File: config.mk
export PLATFORM = asap7
export DESIGN_NAME = n16_5_mult
export DESIGN_NICKNAME = d
export VERILOG_FILES = /design/src/rtl/n16_5_mult.sv
export SDC_FILE = /design/constraint.sdc
export NUM_CORES = 1
export LEC_CHECK = 0
export BUFFER_PORTS_ARGS = -buffer_cell BUFx2_ASAP7_75t_R
export CORE_ASPECT_RATIO = 1.2
export CORE_MARGIN = 0.5
export CORE_UTILIZATION = 53
export CORNER = TC
export DETAILED_ROUTE_END_ITERATION = 6
export PLACE_DENSITY_LB_ADDON = 0.05
export SYNTH_ARGS = -nofsm -noshare
export SYNTH_HDL_FRONTEND = slang
export SYNTH_HIERARCHICAL = 1
export SYNTH_MINIMUM_KEEP_SIZE = 0
export SYNTH_SLANG_ARGS = --single-unit
File: constraint.sdc
# times in ps, capacitances in fF
create_clock -name clk -period 1180 [get_ports clk]
set_input_delay 354 -clock clk [delete_from_list [all_inputs] [get_ports clk]]
set_output_delay 354 -clock clk [all_outputs]
set_load 10 [all_outputs]
File: src/rtl/n16_5_mult.sv
// n16_5_mult: registered 16x16 unsigned approximate multiplier.
// Operands are split into 2-bit digits. Digit products whose combined
// weight is low (i+j < 5) use an approximate 2x2 block that returns 7
// for 3*3; every other digit product is exact. The weighted digit
// products are summed combinationally and captured in a single output
// register, giving 1-cycle latency at 1 result per cycle.

// 2x2 digit multiplier; APPROX selects the 3*3 -> 7 variant.
module n16_5_mult_2x2 #(
    parameter bit APPROX = 1'b0
) (
    input  logic [1:0] x,
    input  logic [1:0] y,
    output logic [3:0] p
);
    logic [3:0] exact;

    assign exact = {2'b00, x} * {2'b00, y};

    // The approximate block fits in 3 bits by mapping 9 down to 7.
    always_comb begin
        p = exact;
        if (APPROX && x == 2'd3 && y == 2'd3)
            p = 4'd7;
    end
endmodule

module n16_5_mult (
    input  logic        clk,
    input  logic        rst,
    input  logic        in_valid,
    input  logic [15:0] a,
    input  logic [15:0] b,
    output logic [31:0] Y,
    output logic        out_valid
);
    localparam int DIGITS    = 8;
    localparam int APPROX_LT = 5;

    // Digit-pair products, indexed [i][j] for a digit i, b digit j.
    logic [DIGITS-1:0][DIGITS-1:0][3:0] pp;
    logic [31:0]                        prod;

    for (genvar i = 0; i < DIGITS; i++) begin : g_a
        for (genvar j = 0; j < DIGITS; j++) begin : g_b
            n16_5_mult_2x2 #(
                .APPROX ((i + j) < APPROX_LT)
            ) u_pp (
                .x (a[2*i +: 2]),
                .y (b[2*j +: 2]),
                .p (pp[i][j])
            );
        end
    end

    // Weighted sum of all digit products; the approximation only ever
    // lowers the result, so 32 bits cannot overflow.
    always_comb begin
        prod = '0;
        for (int i = 0; i < DIGITS; i++) begin
            for (int j = 0; j < DIGITS; j++) begin
                prod = prod + ({28'd0, pp[i][j]} << (2 * (i + j)));
            end
        end
    end

    // Output register: load on valid, hold otherwise; reset clears at once.
    always_ff @(posedge clk or posedge rst) begin
        if (rst) begin
            Y         <= '0;
            out_valid <= 1'b0;
        end else begin
            out_valid <= in_valid;
            if (in_valid)
                Y <= prod;
        end
    end
endmodule

======== Yosys cells after proc, flatten, opt, wreduce, memory -nomap -nowiden ========
Cells that the tools add are included.
storage, ports and cells
  register bits after elaboration ......... 33
  output and inout bits ................... 33
  input bits .............................. 35
  word-level logic and storage cells ...... 169
cells by class
  multiply operators ...................... 64
  reduce and logical (&&, ||, !) cells .... 15
  equality and inequality tests ........... 10
  add/sub/neg operators ................... 63
  mux-type cells .......................... 15
operators with widths
  cell                       count
  multiplier 2 x 2 -> 4 bit  64
  adder 32 x 18 -> 32 bit    6
  adder 32 x 20 -> 32 bit    6
  adder 32 x 22 -> 32 bit    6
  adder 32 x 24 -> 32 bit    5
  adder 32 x 16 -> 32 bit    4
  adder 32 x 26 -> 32 bit    4
  adder 32 x 14 -> 32 bit    3
  adder 32 x 28 -> 32 bit    3
  adder 32 x 12 -> 32 bit    2
  adder 32 x 30 -> 32 bit    2
  2-to-1 mux 4 bit           15
  adder 31 x 16 -> 32 bit    1
  adder 32 x 10 -> 32 bit    1
  adder 32 bit               1
  adder 30 x 14 -> 31 bit    1
  adder 29 x 12 -> 30 bit    1
  adder 28 x 10 -> 29 bit    1
  adder 27 x 8 -> 28 bit     1
  adder 26 x 20 -> 27 bit    1
  adder 25 x 18 -> 26 bit    1
  adder 24 x 16 -> 25 bit    1
  adder 23 x 14 -> 24 bit    1
  adder 22 x 12 -> 23 bit    1
  12 further kinds           35

======== Longest topological paths before layout ========
Gate-level depths: netlist (run 1).
  depth in word-level cells ............... 66
  mapped depth ............................ 21
  gate-level depth less buffers ........... 21

======== By module ========
Netlist (run 1), hierarchy kept.
by module, submodules not included
  module                                    seq. area each (sq um)  area each (sq um)  cells an instance  instances
  n16_5_mult                                12.510                  111.945            918                1
  n16_5_mult_2x2 at g_a[0].g_b[5].u_pp ...  0.000                   0.758              7                  49
  n16_5_mult_2x2 at g_a[0].g_b[0].u_pp ...  0.000                   0.437              5                  15

======== Worst setup path after synthesis (run 1) ========
No wires, ideal clock.
  path kind ............................... input port to flip-flop
  start point ............................. input b[15]
  end point ............................... register Y[25]
  data arrival time ....................... 1056.8 ps
  required time ........................... 1160.3 ps
  library setup time ...................... 19.7 ps
  slack ................................... 103.5 ps
  path buffers ............................ 0
  stages on the path ...................... 19
  path through ............................ AND2x2 > XNOR2x2 > FAx1 > FAx1 > FAx1 > INVx1 > FAx1 > INVx1 > FAx1 > INVx1 > FAx1 > XOR2x2 > NAND2x1 > OR3x1 > AO221x1 > OA21x2 > OA21x2 > OAI21x1 > AND3x2
RTL lines
  element               line  text
  start, declared       33    input logic [15:0] b,
  end signal, assigned  75    Y <= prod;
  end, declared         34    output logic [31:0] Y,

==> results.sh, run 1 <==
export IMPL_status="finished, final reports clean"
export IMPL_die_area_sq_um=329.1
export IMPL_worst_slew_pin_slew_ps=184.2
export IMPL_avgRoutedWirePerCell_um=1.725
export IMPL_grt_overflow=0
export IMPL_ys_flop_type="DFFASRHQNx1"
export IMPL_grt_max_degree=41
export IMPL_diodes=0
export IMPL_fin_skew_ps=0
export IMPL_hpwl_mm=2.535
export IMPL_track_usage=0.1081
export IMPL_slew_headroom=0.4243
export IMPL_synth_seq_cells=33
export IMPL_cts_tree="built"
export IMPL_finalSetupViolations=0
export IMPL_synth_comb_area_leader="simple AND/OR/NAND/NOR gates"
export IMPL_start_util=0.5372
export IMPL_cts_sinks=33
export IMPL_vias=10090
export IMPL_die_w_um=16.64
export IMPL_area_growth_syn_to_layout_pct=9.217
export IMPL_cts_resized=0
export IMPL_synthSimpleGateAreaFrac=0.3032
export IMPL_end_kind="flop"
export IMPL_cts_hold_fix_buffers=0
export IMPL_drv_slew=0
export IMPL_synth_xor_area_share=0.1425
export IMPL_port_buffers=67
export IMPL_post_cts_setup_buffer_count=0
export IMPL_synth_compound_gate_area_share=0.09460
export IMPL_ys_warn_count=96
export IMPL_numCtsBuffers=5
export IMPL_ant_nets=0
export IMPL_netlist_instances=1336
export IMPL_dp_cells=1602
export IMPL_io_pins=68
export IMPL_tns_ps=0
export IMPL_async_reset_ff_frac=1.000
export IMPL_finalCritPeriodShare=0.9525
export IMPL_htree_levels=2
export IMPL_root_buffer="BUFx4"
export IMPL_max_cap_violations=0
export IMPL_nNetsFinal=1705
export IMPL_fin_cells=1609
export IMPL_hold_ws_ps=63.56
export IMPL_drcViolationCount=0
export IMPL_fp_row_count=69
export IMPL_fmax_mhz=889.7
export IMPL_wl_mm=2.775
export IMPL_via_per_inst=6.273
export IMPL_hold_viol=0
export IMPL_critPathArrivalTime_ps=1157
export IMPL_clk_pin_slew_ps=19
export IMPL_coreArea_sq_um=289.7
export IMPL_min_path_type="reg2reg"
export IMPL_fin_util=0.5868
export IMPL_synth_seq_area_share=0.08037
export IMPL_cp_start_kind="input port"
export IMPL_worstSetupPathType="in2reg"
export IMPL_crit_fanout=16
export IMPL_grt_pass1_wl_mm=4.740
export IMPL_synth_cell_type_count=42
export IMPL_synth_fa_ha_area_frac=0.2788
export IMPL_synth_avg_cell_area_sq_um=0.1165
export IMPL_grt_pass1_vias=9857
export IMPL_place_gp_congestion=0.5676
export IMPL_clockBufferDepth=2
export IMPL_syn_area_sq_um=155.7
export IMPL_drtIter0Drc=191
export IMPL_rsz0062_at_grt="false"
export IMPL_die_h_um=19.77
export IMPL_crit_required_ps=1213
export IMPL_drive_gt1_frac=0.3929
export IMPL_min_period_ps=1124
export IMPL_clk_latency_ps=54
export IMPL_first_pass_iters=3
## cell usage after synthesis (3+ instances only)
library cell    n  area (sq um)
OA21x2         28         2.858
NAND3x1         4        0.6415
AND3x2         50         5.103
AO31x2          7         1.633
AO22x1          3        0.3937
FAx1          199         40.62
AO21x1         21         1.837
DFFASRHQNx1    33         12.51
BUFx2          27         1.968
AND2x4         49         7.144
OA211x2         4        0.4666
AND3x1         15         1.312
AO22x2         15         2.187
INVx1         295         12.90
OR3x1          23         2.012
NOR3x1          5        0.8019
OA22x2          3        0.4374
XNOR2x2       101         16.20
AOI211x1        4        0.6998
XNOR2x1         3        0.5249
NAND2x1       126         11.02
AND2x2        102         8.923
AOI21x1         5        0.5832
NOR2x1         78         6.823
TIELOx1        15        0.6561
OR4x1           4        0.4082
XOR2x2         34         5.453
OAI21x1        18         2.100
MAJx2          20         2.624
OR2x2          28         2.449
## logic make-up after synthesis
| group | Yosys count |
|---|---|
| other cells | 16 |
| simple gates | 489 |
| fa+ha+maj | 220 |
| xor+xnor | 138 |
| compound gates | 117 |
| flops | 33 |
| buf+inv | 323 |
## cells in the final DEF, fill, tap and decap left out, types with 34 or more instances in the layout
cell,synthesis,final
INVx1,295,295
FAx1,199,199
NAND2x1,126,126
AND2x2,102,102
XNOR2x2,101,101
NOR2x1,78,78
BUFx2,27,68
BUFx3,1,51
AND3x2,50,50
AND2x4,49,49
XOR2x2,34,34
## worst paths after layout
| check | from | endpoint | slack [ps] | cells past startpoint |
|---|---|---|---|---|
| worst min register to register | Y[26]$_DFFE_PP0P_ | Y[26]$_DFFE_PP0P_ | 64 | 1 |
| max in group asynchronous | rst | Y[2]$_DFFE_PP0P_ | 819 | 3 |
| worst min-delay path | Y[26]$_DFFE_PP0P_ | Y[26]$_DFFE_PP0P_ | 64 | 1 |
| worst max register to register | Y[25]$_DFFE_PP0P_ | Y[25]$_DFFE_PP0P_ | 1042 | 3 |
| worst max-delay path | a[4] | Y[30]$_DFFE_PP0P_ | 56 | 19 |
| min in group asynchronous | rst | Y[26]$_DFFE_PP0P_ | 332 | 3 |
## flip-flops by register name (all words and copies together) (netlist names)
signal and count:
out_valid 1, Y 32
## worst max-delay path, cell delays in order
cell and delay (ps):
BUFx2 38, AND2x4 38, NOR2x1 18, FAx1 70, FAx1 82, FAx1 61, INVx1 23, FAx1 41
INVx1 20, FAx1 74, INVx1 26, FAx1 68, XNOR2x2 53, OR4x1 42, OR2x2 25, AO21x1 30
AND3x1 34, OA211x2 38, AOI221x1 15
## per-stage QoR
stage | setup slack, ps | area, sq um
2_1_floorplan | 103.5 | 157.1
3_3_place_gp | 4.358 | 169.2
3_5_place_dp | 1.339 | 169.2
4_1_cts | 63.32 | 170.0
5_1_grt | 24.06 | 170.0
6_report | 56.05 | 170.0
## final cells by class
type,count,area (sq um)
Clock buffer,7,0.7582
Fill cell,1663,119.7
Inverter,295,12.90
Multi-Input combinational cell,964,127.5
Sequential cell,33,12.51
Tap cell,138,4.024
Tie cell,48,2.100
Timing Repair Buffer,124,10.22
## metal layers
layer	wire [um]	track usage	vias up
M1	-	-	3791
M2	1152	0.2755	5909
M3	1444	0.2266	360
M4	144	0.009201	34
M5	34	0.01342	0
M6	0	0	0
M7	0	0	-
Power of run 1 is not shown: default switching activity piles up to over one toggle a cycle in this logic, so the estimate is an artifact.
==> run 2: changes to the inputs <==
--- a/config.mk
+++ b/config.mk
@@ -8,7 +8,7 @@
 export BUFFER_PORTS_ARGS = -buffer_cell BUFx2_ASAP7_75t_R
 export CORE_ASPECT_RATIO = 1.2
 export CORE_MARGIN = 0.5
-export CORE_UTILIZATION = 53
+export CORE_UTILIZATION = 45
 export CORNER = TC
 export DETAILED_ROUTE_END_ITERATION = 6
 export PLACE_DENSITY_LB_ADDON = 0.05
==> constraint.sdc (replaced) <==
# times in ps, capacitances in fF
create_clock -name clk -period 1050 [get_ports clk]
set_input_delay 315 -clock clk [delete_from_list [all_inputs] [get_ports clk]]
set_output_delay 315 -clock clk [all_outputs]
set_load 2 [all_outputs]
==> results.sh, run 2 (same netlist as run 1, synthesis figures left out) <==
export IMPL_cp_start_kind="input port"
export IMPL_worstSetupPathType="in2reg"
export IMPL_grt_pass1_wl_mm=5.208
export IMPL_crit_fanout=5
export IMPL_critPathArrivalTime_ps=1061
export IMPL_crit_required_ps=1086
export IMPL_worst_slew_pin_slew_ps=179.8
export IMPL_final_area_sq_um=193.5
export IMPL_clk_pin_slew_ps=20
export IMPL_area_growth_syn_to_layout_pct=24.29
export IMPL_drive_gt1_frac=0.4782
export IMPL_drcViolationCount=0
export IMPL_rsz0062_at_grt="true"
export IMPL_cts_sinks=33
export IMPL_fin_skew_ps=0
export IMPL_numCtsBuffers=5
export IMPL_diodes=0
export IMPL_avgRoutedWirePerCell_um=1.684
export IMPL_final_common_cell="INVx1"
export IMPL_m2Wirelength_mm=1.246
export IMPL_regMostFlops="Y"
export IMPL_first_pass_iters=4
export IMPL_cp_num_buf_inv=6
export IMPL_finalCritPeriodShare=0.9759
export IMPL_vias=10930
export IMPL_crit_chain="BUFx12f > BUFx6f > AND2x4 > XNOR2x2 > FAx1 > FAx1 > FAx1 > INVx1 > FAx1 > INVx1 > FAx1 > INVx1 > FAx1 > BUFx3 > XOR2x2 > NAND2x1 > OR3x1 > AO221x1 > OA21x2 > OA21x2 > OAI21x1 > AND3x2"
export IMPL_grt_max_degree=41
export IMPL_htree_levels=2
export IMPL_place_gp_congestion=0.5558
export IMPL_largest_reg_flops=32
export IMPL_max_cap_violations=0
export IMPL_largestRegisters="Y x32, out_valid x1"
export IMPL_min_period_ps=1025
export IMPL_via_per_inst=5.925
export IMPL_slew_headroom=0.4382
export IMPL_wl_m3_mm=1.703
export IMPL_io_pins=68
export IMPL_grt_pass1_vias=10780
export IMPL_tns_ps=0
export IMPL_cp_top_family="adder cells"
export IMPL_fmax_mhz=975.9
export IMPL_cts_tree="built"
export IMPL_fin_util=0.5652
export IMPL_grt_overflow=0
export IMPL_clockBufferDepth=2
export IMPL_die_w_um=17.98
export IMPL_fp_row_count=75
export IMPL_final_cell_mix="INVx1 (291), BUFx3 (256), FAx1 (199)"
export IMPL_hold_viol=0
export IMPL_min_path_type="reg2reg"
export IMPL_wl_mm=3.105
export IMPL_root_buffer="BUFx4"
export IMPL_crit_top_cell="FAx1"
export IMPL_finalSetupViolations=0
export IMPL_coreArea_sq_um=342.3
export IMPL_track_usage=0.1037
export IMPL_die_h_um=21.37
export IMPL_hpwl_mm=2.899
export IMPL_nNetsFinal=1928
export IMPL_dp_cells=1816
export IMPL_wl_m4_um=125
export IMPL_fin_cells=1844
export IMPL_critical_path_max_stage_delay_ps=82
export IMPL_ant_nets=0
export IMPL_clk_latency_ps=54
export IMPL_drv_slew=0
export IMPL_start_util=0.4548
export IMPL_drtIter0Drc=259
export IMPL_end_kind="flop"
export IMPL_port_buffers=67
export IMPL_status="finished, final reports clean"
export IMPL_dpl_cell_area_sq_um=188.1
export IMPL_critPathSlowestCell="FAx1"
export IMPL_die_area_sq_um=384.2
## run 2: cell types whose count changed in the layout (fill, tap and decap cells not counted), sizes merged
| cell | before | now |
|---|---|---|
| BUF | 131 | 354 |
## run 2: area by class of cell
cell class / instances / area [sq um]
Fill cell: 2014 / 148.8
Sequential cell: 33 / 12.51
Timing Repair Buffer: 347 / 32.85
Multi-Input combinational cell: 964 / 127.9
Clock buffer: 7 / 0.7582
Tap cell: 150 / 4.374
Inverter: 295 / 12.96
Tie cell: 48 / 2.100
## run 2: worst paths after layout
check / depth (start not counted) / startpoint / slack, ps / end
setup / recovery: 22 / b[13] / 25 / Y[25]$_DFFE_PP0P_
hold / removal: 1 / Y[30]$_DFFE_PP0P_ / 65 / Y[30]$_DFFE_PP0P_
setup reg to reg: 3 / Y[25]$_DFFE_PP0P_ / 912 / Y[25]$_DFFE_PP0P_
hold reg to reg: 1 / Y[30]$_DFFE_PP0P_ / 65 / Y[30]$_DFFE_PP0P_
max in group asynchronous: 3 / rst / 726 / Y[3]$_DFFE_PP0P_
min in group asynchronous: 3 / rst / 294 / Y[23]$_DFFE_PP0P_
## run 2: through the flow
step	setup WS, ps	hold WS, ps
5_1_grt	-4.999	68.94
3_3_place_gp	-84.26	64.91
4_1_cts	1.417	65.67
2_1_floorplan	12.49	61.30
3_5_place_dp	-88.28	65.93
6_report	25.27	65.03
## run 2: timing repair
item / in CTS / in global routing
hold buffers: 0 / 0
pin swaps: 14 / 55
setup buffers: 2 / 23
setup endpoints to repair: 13 / 13
gates cloned: 0 / 0
hold endpoints to repair: 0 / 0
gates resized for setup: 3 / 82
## run 2: metal layers
metal	track usage	part of all wire	up-vias
M3	0.2357	0.55	320
M4	0.004403	0.040	29
M5	0.01034	0.0090	0
M7	0	0	-
M6	0	0	0
M1	-	-	4238
M2	0.2487	0.40	6338
Power of run 2 is left out for the same reason.
==> run 3: changes to the inputs <==
--- a/config.mk
+++ b/config.mk
@@ -14,6 +14,4 @@
 export PLACE_DENSITY_LB_ADDON = 0.05
 export SYNTH_ARGS = -nofsm -noshare
 export SYNTH_HDL_FRONTEND = slang
-export SYNTH_HIERARCHICAL = 1
-export SYNTH_MINIMUM_KEEP_SIZE = 0
 export SYNTH_SLANG_ARGS = --single-unit
==> results.sh, run 3 <==
export IMPL_hold_end="Y[3]$_DFFE_PP0P_"
export IMPL_yosys_top_cells_count="INVx1 (346), FAx1 (162), AND2x2 (140)"
export IMPL_hpwl_mm=2.921
export IMPL_io_pins=68
export IMPL_cts_sinks=33
export IMPL_rrSetupSlack_ps=918
export IMPL_wl_mm=3.274
export IMPL_status="finished, final reports clean"
export IMPL_track_usage=0.1071
export IMPL_crit_fanout=8
export IMPL_finalCritPeriodShare=0.9772
export IMPL_reg2reg_depth=2
export IMPL_synth_seq_cells=33
export IMPL_die_area_sq_um=378.4
export IMPL_htree_levels=2
export IMPL_fp_row_count=74
export IMPL_netlist_instances=1382
export IMPL_place_gp_congestion=0.5684
export IMPL_synth_seq_area_share=0.08168
export IMPL_slew_headroom=0.2611
export IMPL_regToRegStartpoint="Y[29]$_DFFE_PP0P_"
export IMPL_largestRegisters="Y x32, out_valid x1"
export IMPL_rr_endpoint="Y[29]$_DFFE_PP0P_"
export IMPL_grt_max_degree=41
export IMPL_final_cell_mix="INVx1 (343), BUFx3 (186), FAx1 (162)"
export IMPL_via_per_inst=6.286
export IMPL_crit_required_ps=1086
export IMPL_avgRoutedWirePerCell_um=1.853
export IMPL_finalSetupViolations=0
export IMPL_drtIter0Drc=205
export IMPL_area_growth_syn_to_layout_pct=17.61
export IMPL_hold_viol=0
export IMPL_yosysMostFrequentCell="INVx1"
export IMPL_synthTopCellsByArea="FAx1 (22%), XNOR2x2 (15%), INVx1 (9.9%)"
export IMPL_die_w_um=17.84
export IMPL_root_buffer="BUFx4"
export IMPL_grt_overflow=0
export IMPL_min_period_ps=1026
export IMPL_port_buffers=67
export IMPL_fin_util=0.5368
export IMPL_coreArea_sq_um=335.5
export IMPL_worstSetupPathType="in2reg"
export IMPL_synth_cell_type_count=41
export IMPL_clk_pin_slew_ps=19
export IMPL_fmax_mhz=974.6
export IMPL_largest_reg_flops=32
export IMPL_yosysTopAreaCell="FAx1"
export IMPL_ys_warn_count=1
export IMPL_ys_flop_type="DFFASRHQNx1"
export IMPL_start_util=0.4564
export IMPL_synth_top_area_frac=0.2159
export IMPL_whs_path_depth=2
export IMPL_nNetsFinal=1816
export IMPL_first_pass_iters=4
export IMPL_regMostFlops="Y"
export IMPL_grt_pass1_wl_mm=5.296
export IMPL_fin_skew_ps=0
export IMPL_hold_start="Y[3]$_DFFE_PP0P_"
export IMPL_drive_gt1_frac=0.4527
export IMPL_syn_area_sq_um=153.1
export IMPL_vias=11110
export IMPL_final_common_cell="INVx1"
export IMPL_min_path_type="reg2reg"
export IMPL_async_reset_ff_frac=1.000
export IMPL_cp_start_kind="input port"
export IMPL_critPathArrivalTime_ps=1062
export IMPL_cts_tree="built"
export IMPL_clockBufferDepth=2
export IMPL_clk_latency_ps=54
export IMPL_drcViolationCount=0
export IMPL_diodes=0
export IMPL_drv_slew=0
export IMPL_max_cap_violations=0
export IMPL_cts_hold_fix_buffers=0
export IMPL_die_h_um=21.21
export IMPL_worst_slew_pin_slew_ps=236.5
export IMPL_end_kind="flop"
export IMPL_synth_avg_cell_area_sq_um=0.1108
export IMPL_grt_pass1_vias=10600
export IMPL_ant_nets=0
export IMPL_numCtsBuffers=5
==> run 3: worst max-delay path by stage <==
stage / from / to / slack (ps) / cells past startpoint
finish: a[4] / Y[28]$_DFFE_PP0P_ / 24 / 24
global route: a[0] / Y[28]$_DFFE_PP0P_ / -2 / 22
CTS: b[4] / Y[28]$_DFFE_PP0P_ / 10 / 24
detailed placement: a[1] / Y[28]$_DFFE_PP0P_ / -52 / 24
global placement: b[4] / Y[28]$_DFFE_PP0P_ / -51 / 24
floorplan: a[10] / Y[31]$_DFFE_PP0P_ / -14 / 24
==> run 3: worst max-delay path, cell delays in order <==
cell	delay, ps
BUFx2	30
INVx2	18
OA211x2	34
OR2x2	26
FAx1	40
INVx1	18
FAx1	41
INVx1	20
FAx1	43
INVx1	19
FAx1	44
INVx1	19
FAx1	45
INVx1	20
FAx1	60
XOR2x2	50
NAND2x2	11
OR4x1	36
OR3x1	32
AO31x2	24
AO21x2	29
OA211x2	34
XNOR2x2	30
OA21x2	20
==> run 3: routing by layer <==
metal,up-vias,global-route usage,routed length [um]
M6,0,0,0
M3,409,0.2370,1773
M5,0,0.01345,38
M4,45,0.008348,177
M2,6415,0.2575,1285
M1,4238,-,-
M7,-,0,0
==> run 3: stage by stage <==
stage	hold WS, ps	setup slack [ps]	instance area, sq um	std cells	setup TNS (ps)
after floorplan	66.69	-13.74	160.5	1414	-54.57
after global placement	68.65	-50.99	176.6	1746	-423.0
after detailed placement	68.96	-51.99	176.6	1746	-460.0
after CTS	68.74	9.939	177.4	1753	0
after global routing	70.60	-1.552	180.1	1767	-1.552
final	68.00	23.95	180.1	1767	0
==> run 3: timing repair <==
| item | 4_1_cts | 5_1_grt |
|---|---|---|
| gates resized for setup | 0 | 41 |
| setup buffers | 0 | 14 |
| endpoints found under the setup margin | 0 | 11 |
==> run 3: cell families (layout without fill, tap and decap cells) <==
| family | after synthesis | count (layout) | synth area share |
|---|---|---|---|
| fa+ha+maj | 200 | 200 | 0.2485 |
| simple gates | 412 | 412 | 0.2416 |
| xor+xnor | 182 | 182 | 0.1908 |
| flops | 33 | 33 | 0.08168 |
| buf+inv | 420 | 625 | 0.1361 |
| other cells | 1 | 33 | 0.0002856 |
| compound gates | 134 | 134 | 0.1010 |
==> run 3: layout make-up <==
| cell class | count | area [sq um] |
|---|---|---|
| clock buffers | 7 | 0.7582 |
| fillers | 2014 | 155.4 |
| inverters | 346 | 15.21 |
| multi-input cells | 928 | 120.9 |
| flip-flops and latches | 33 | 12.51 |
| well taps | 148 | 4.316 |
| tie cells | 33 | 1.443 |
| repair buffers | 272 | 25.00 |
Power of run 3 is left out for the same reason.
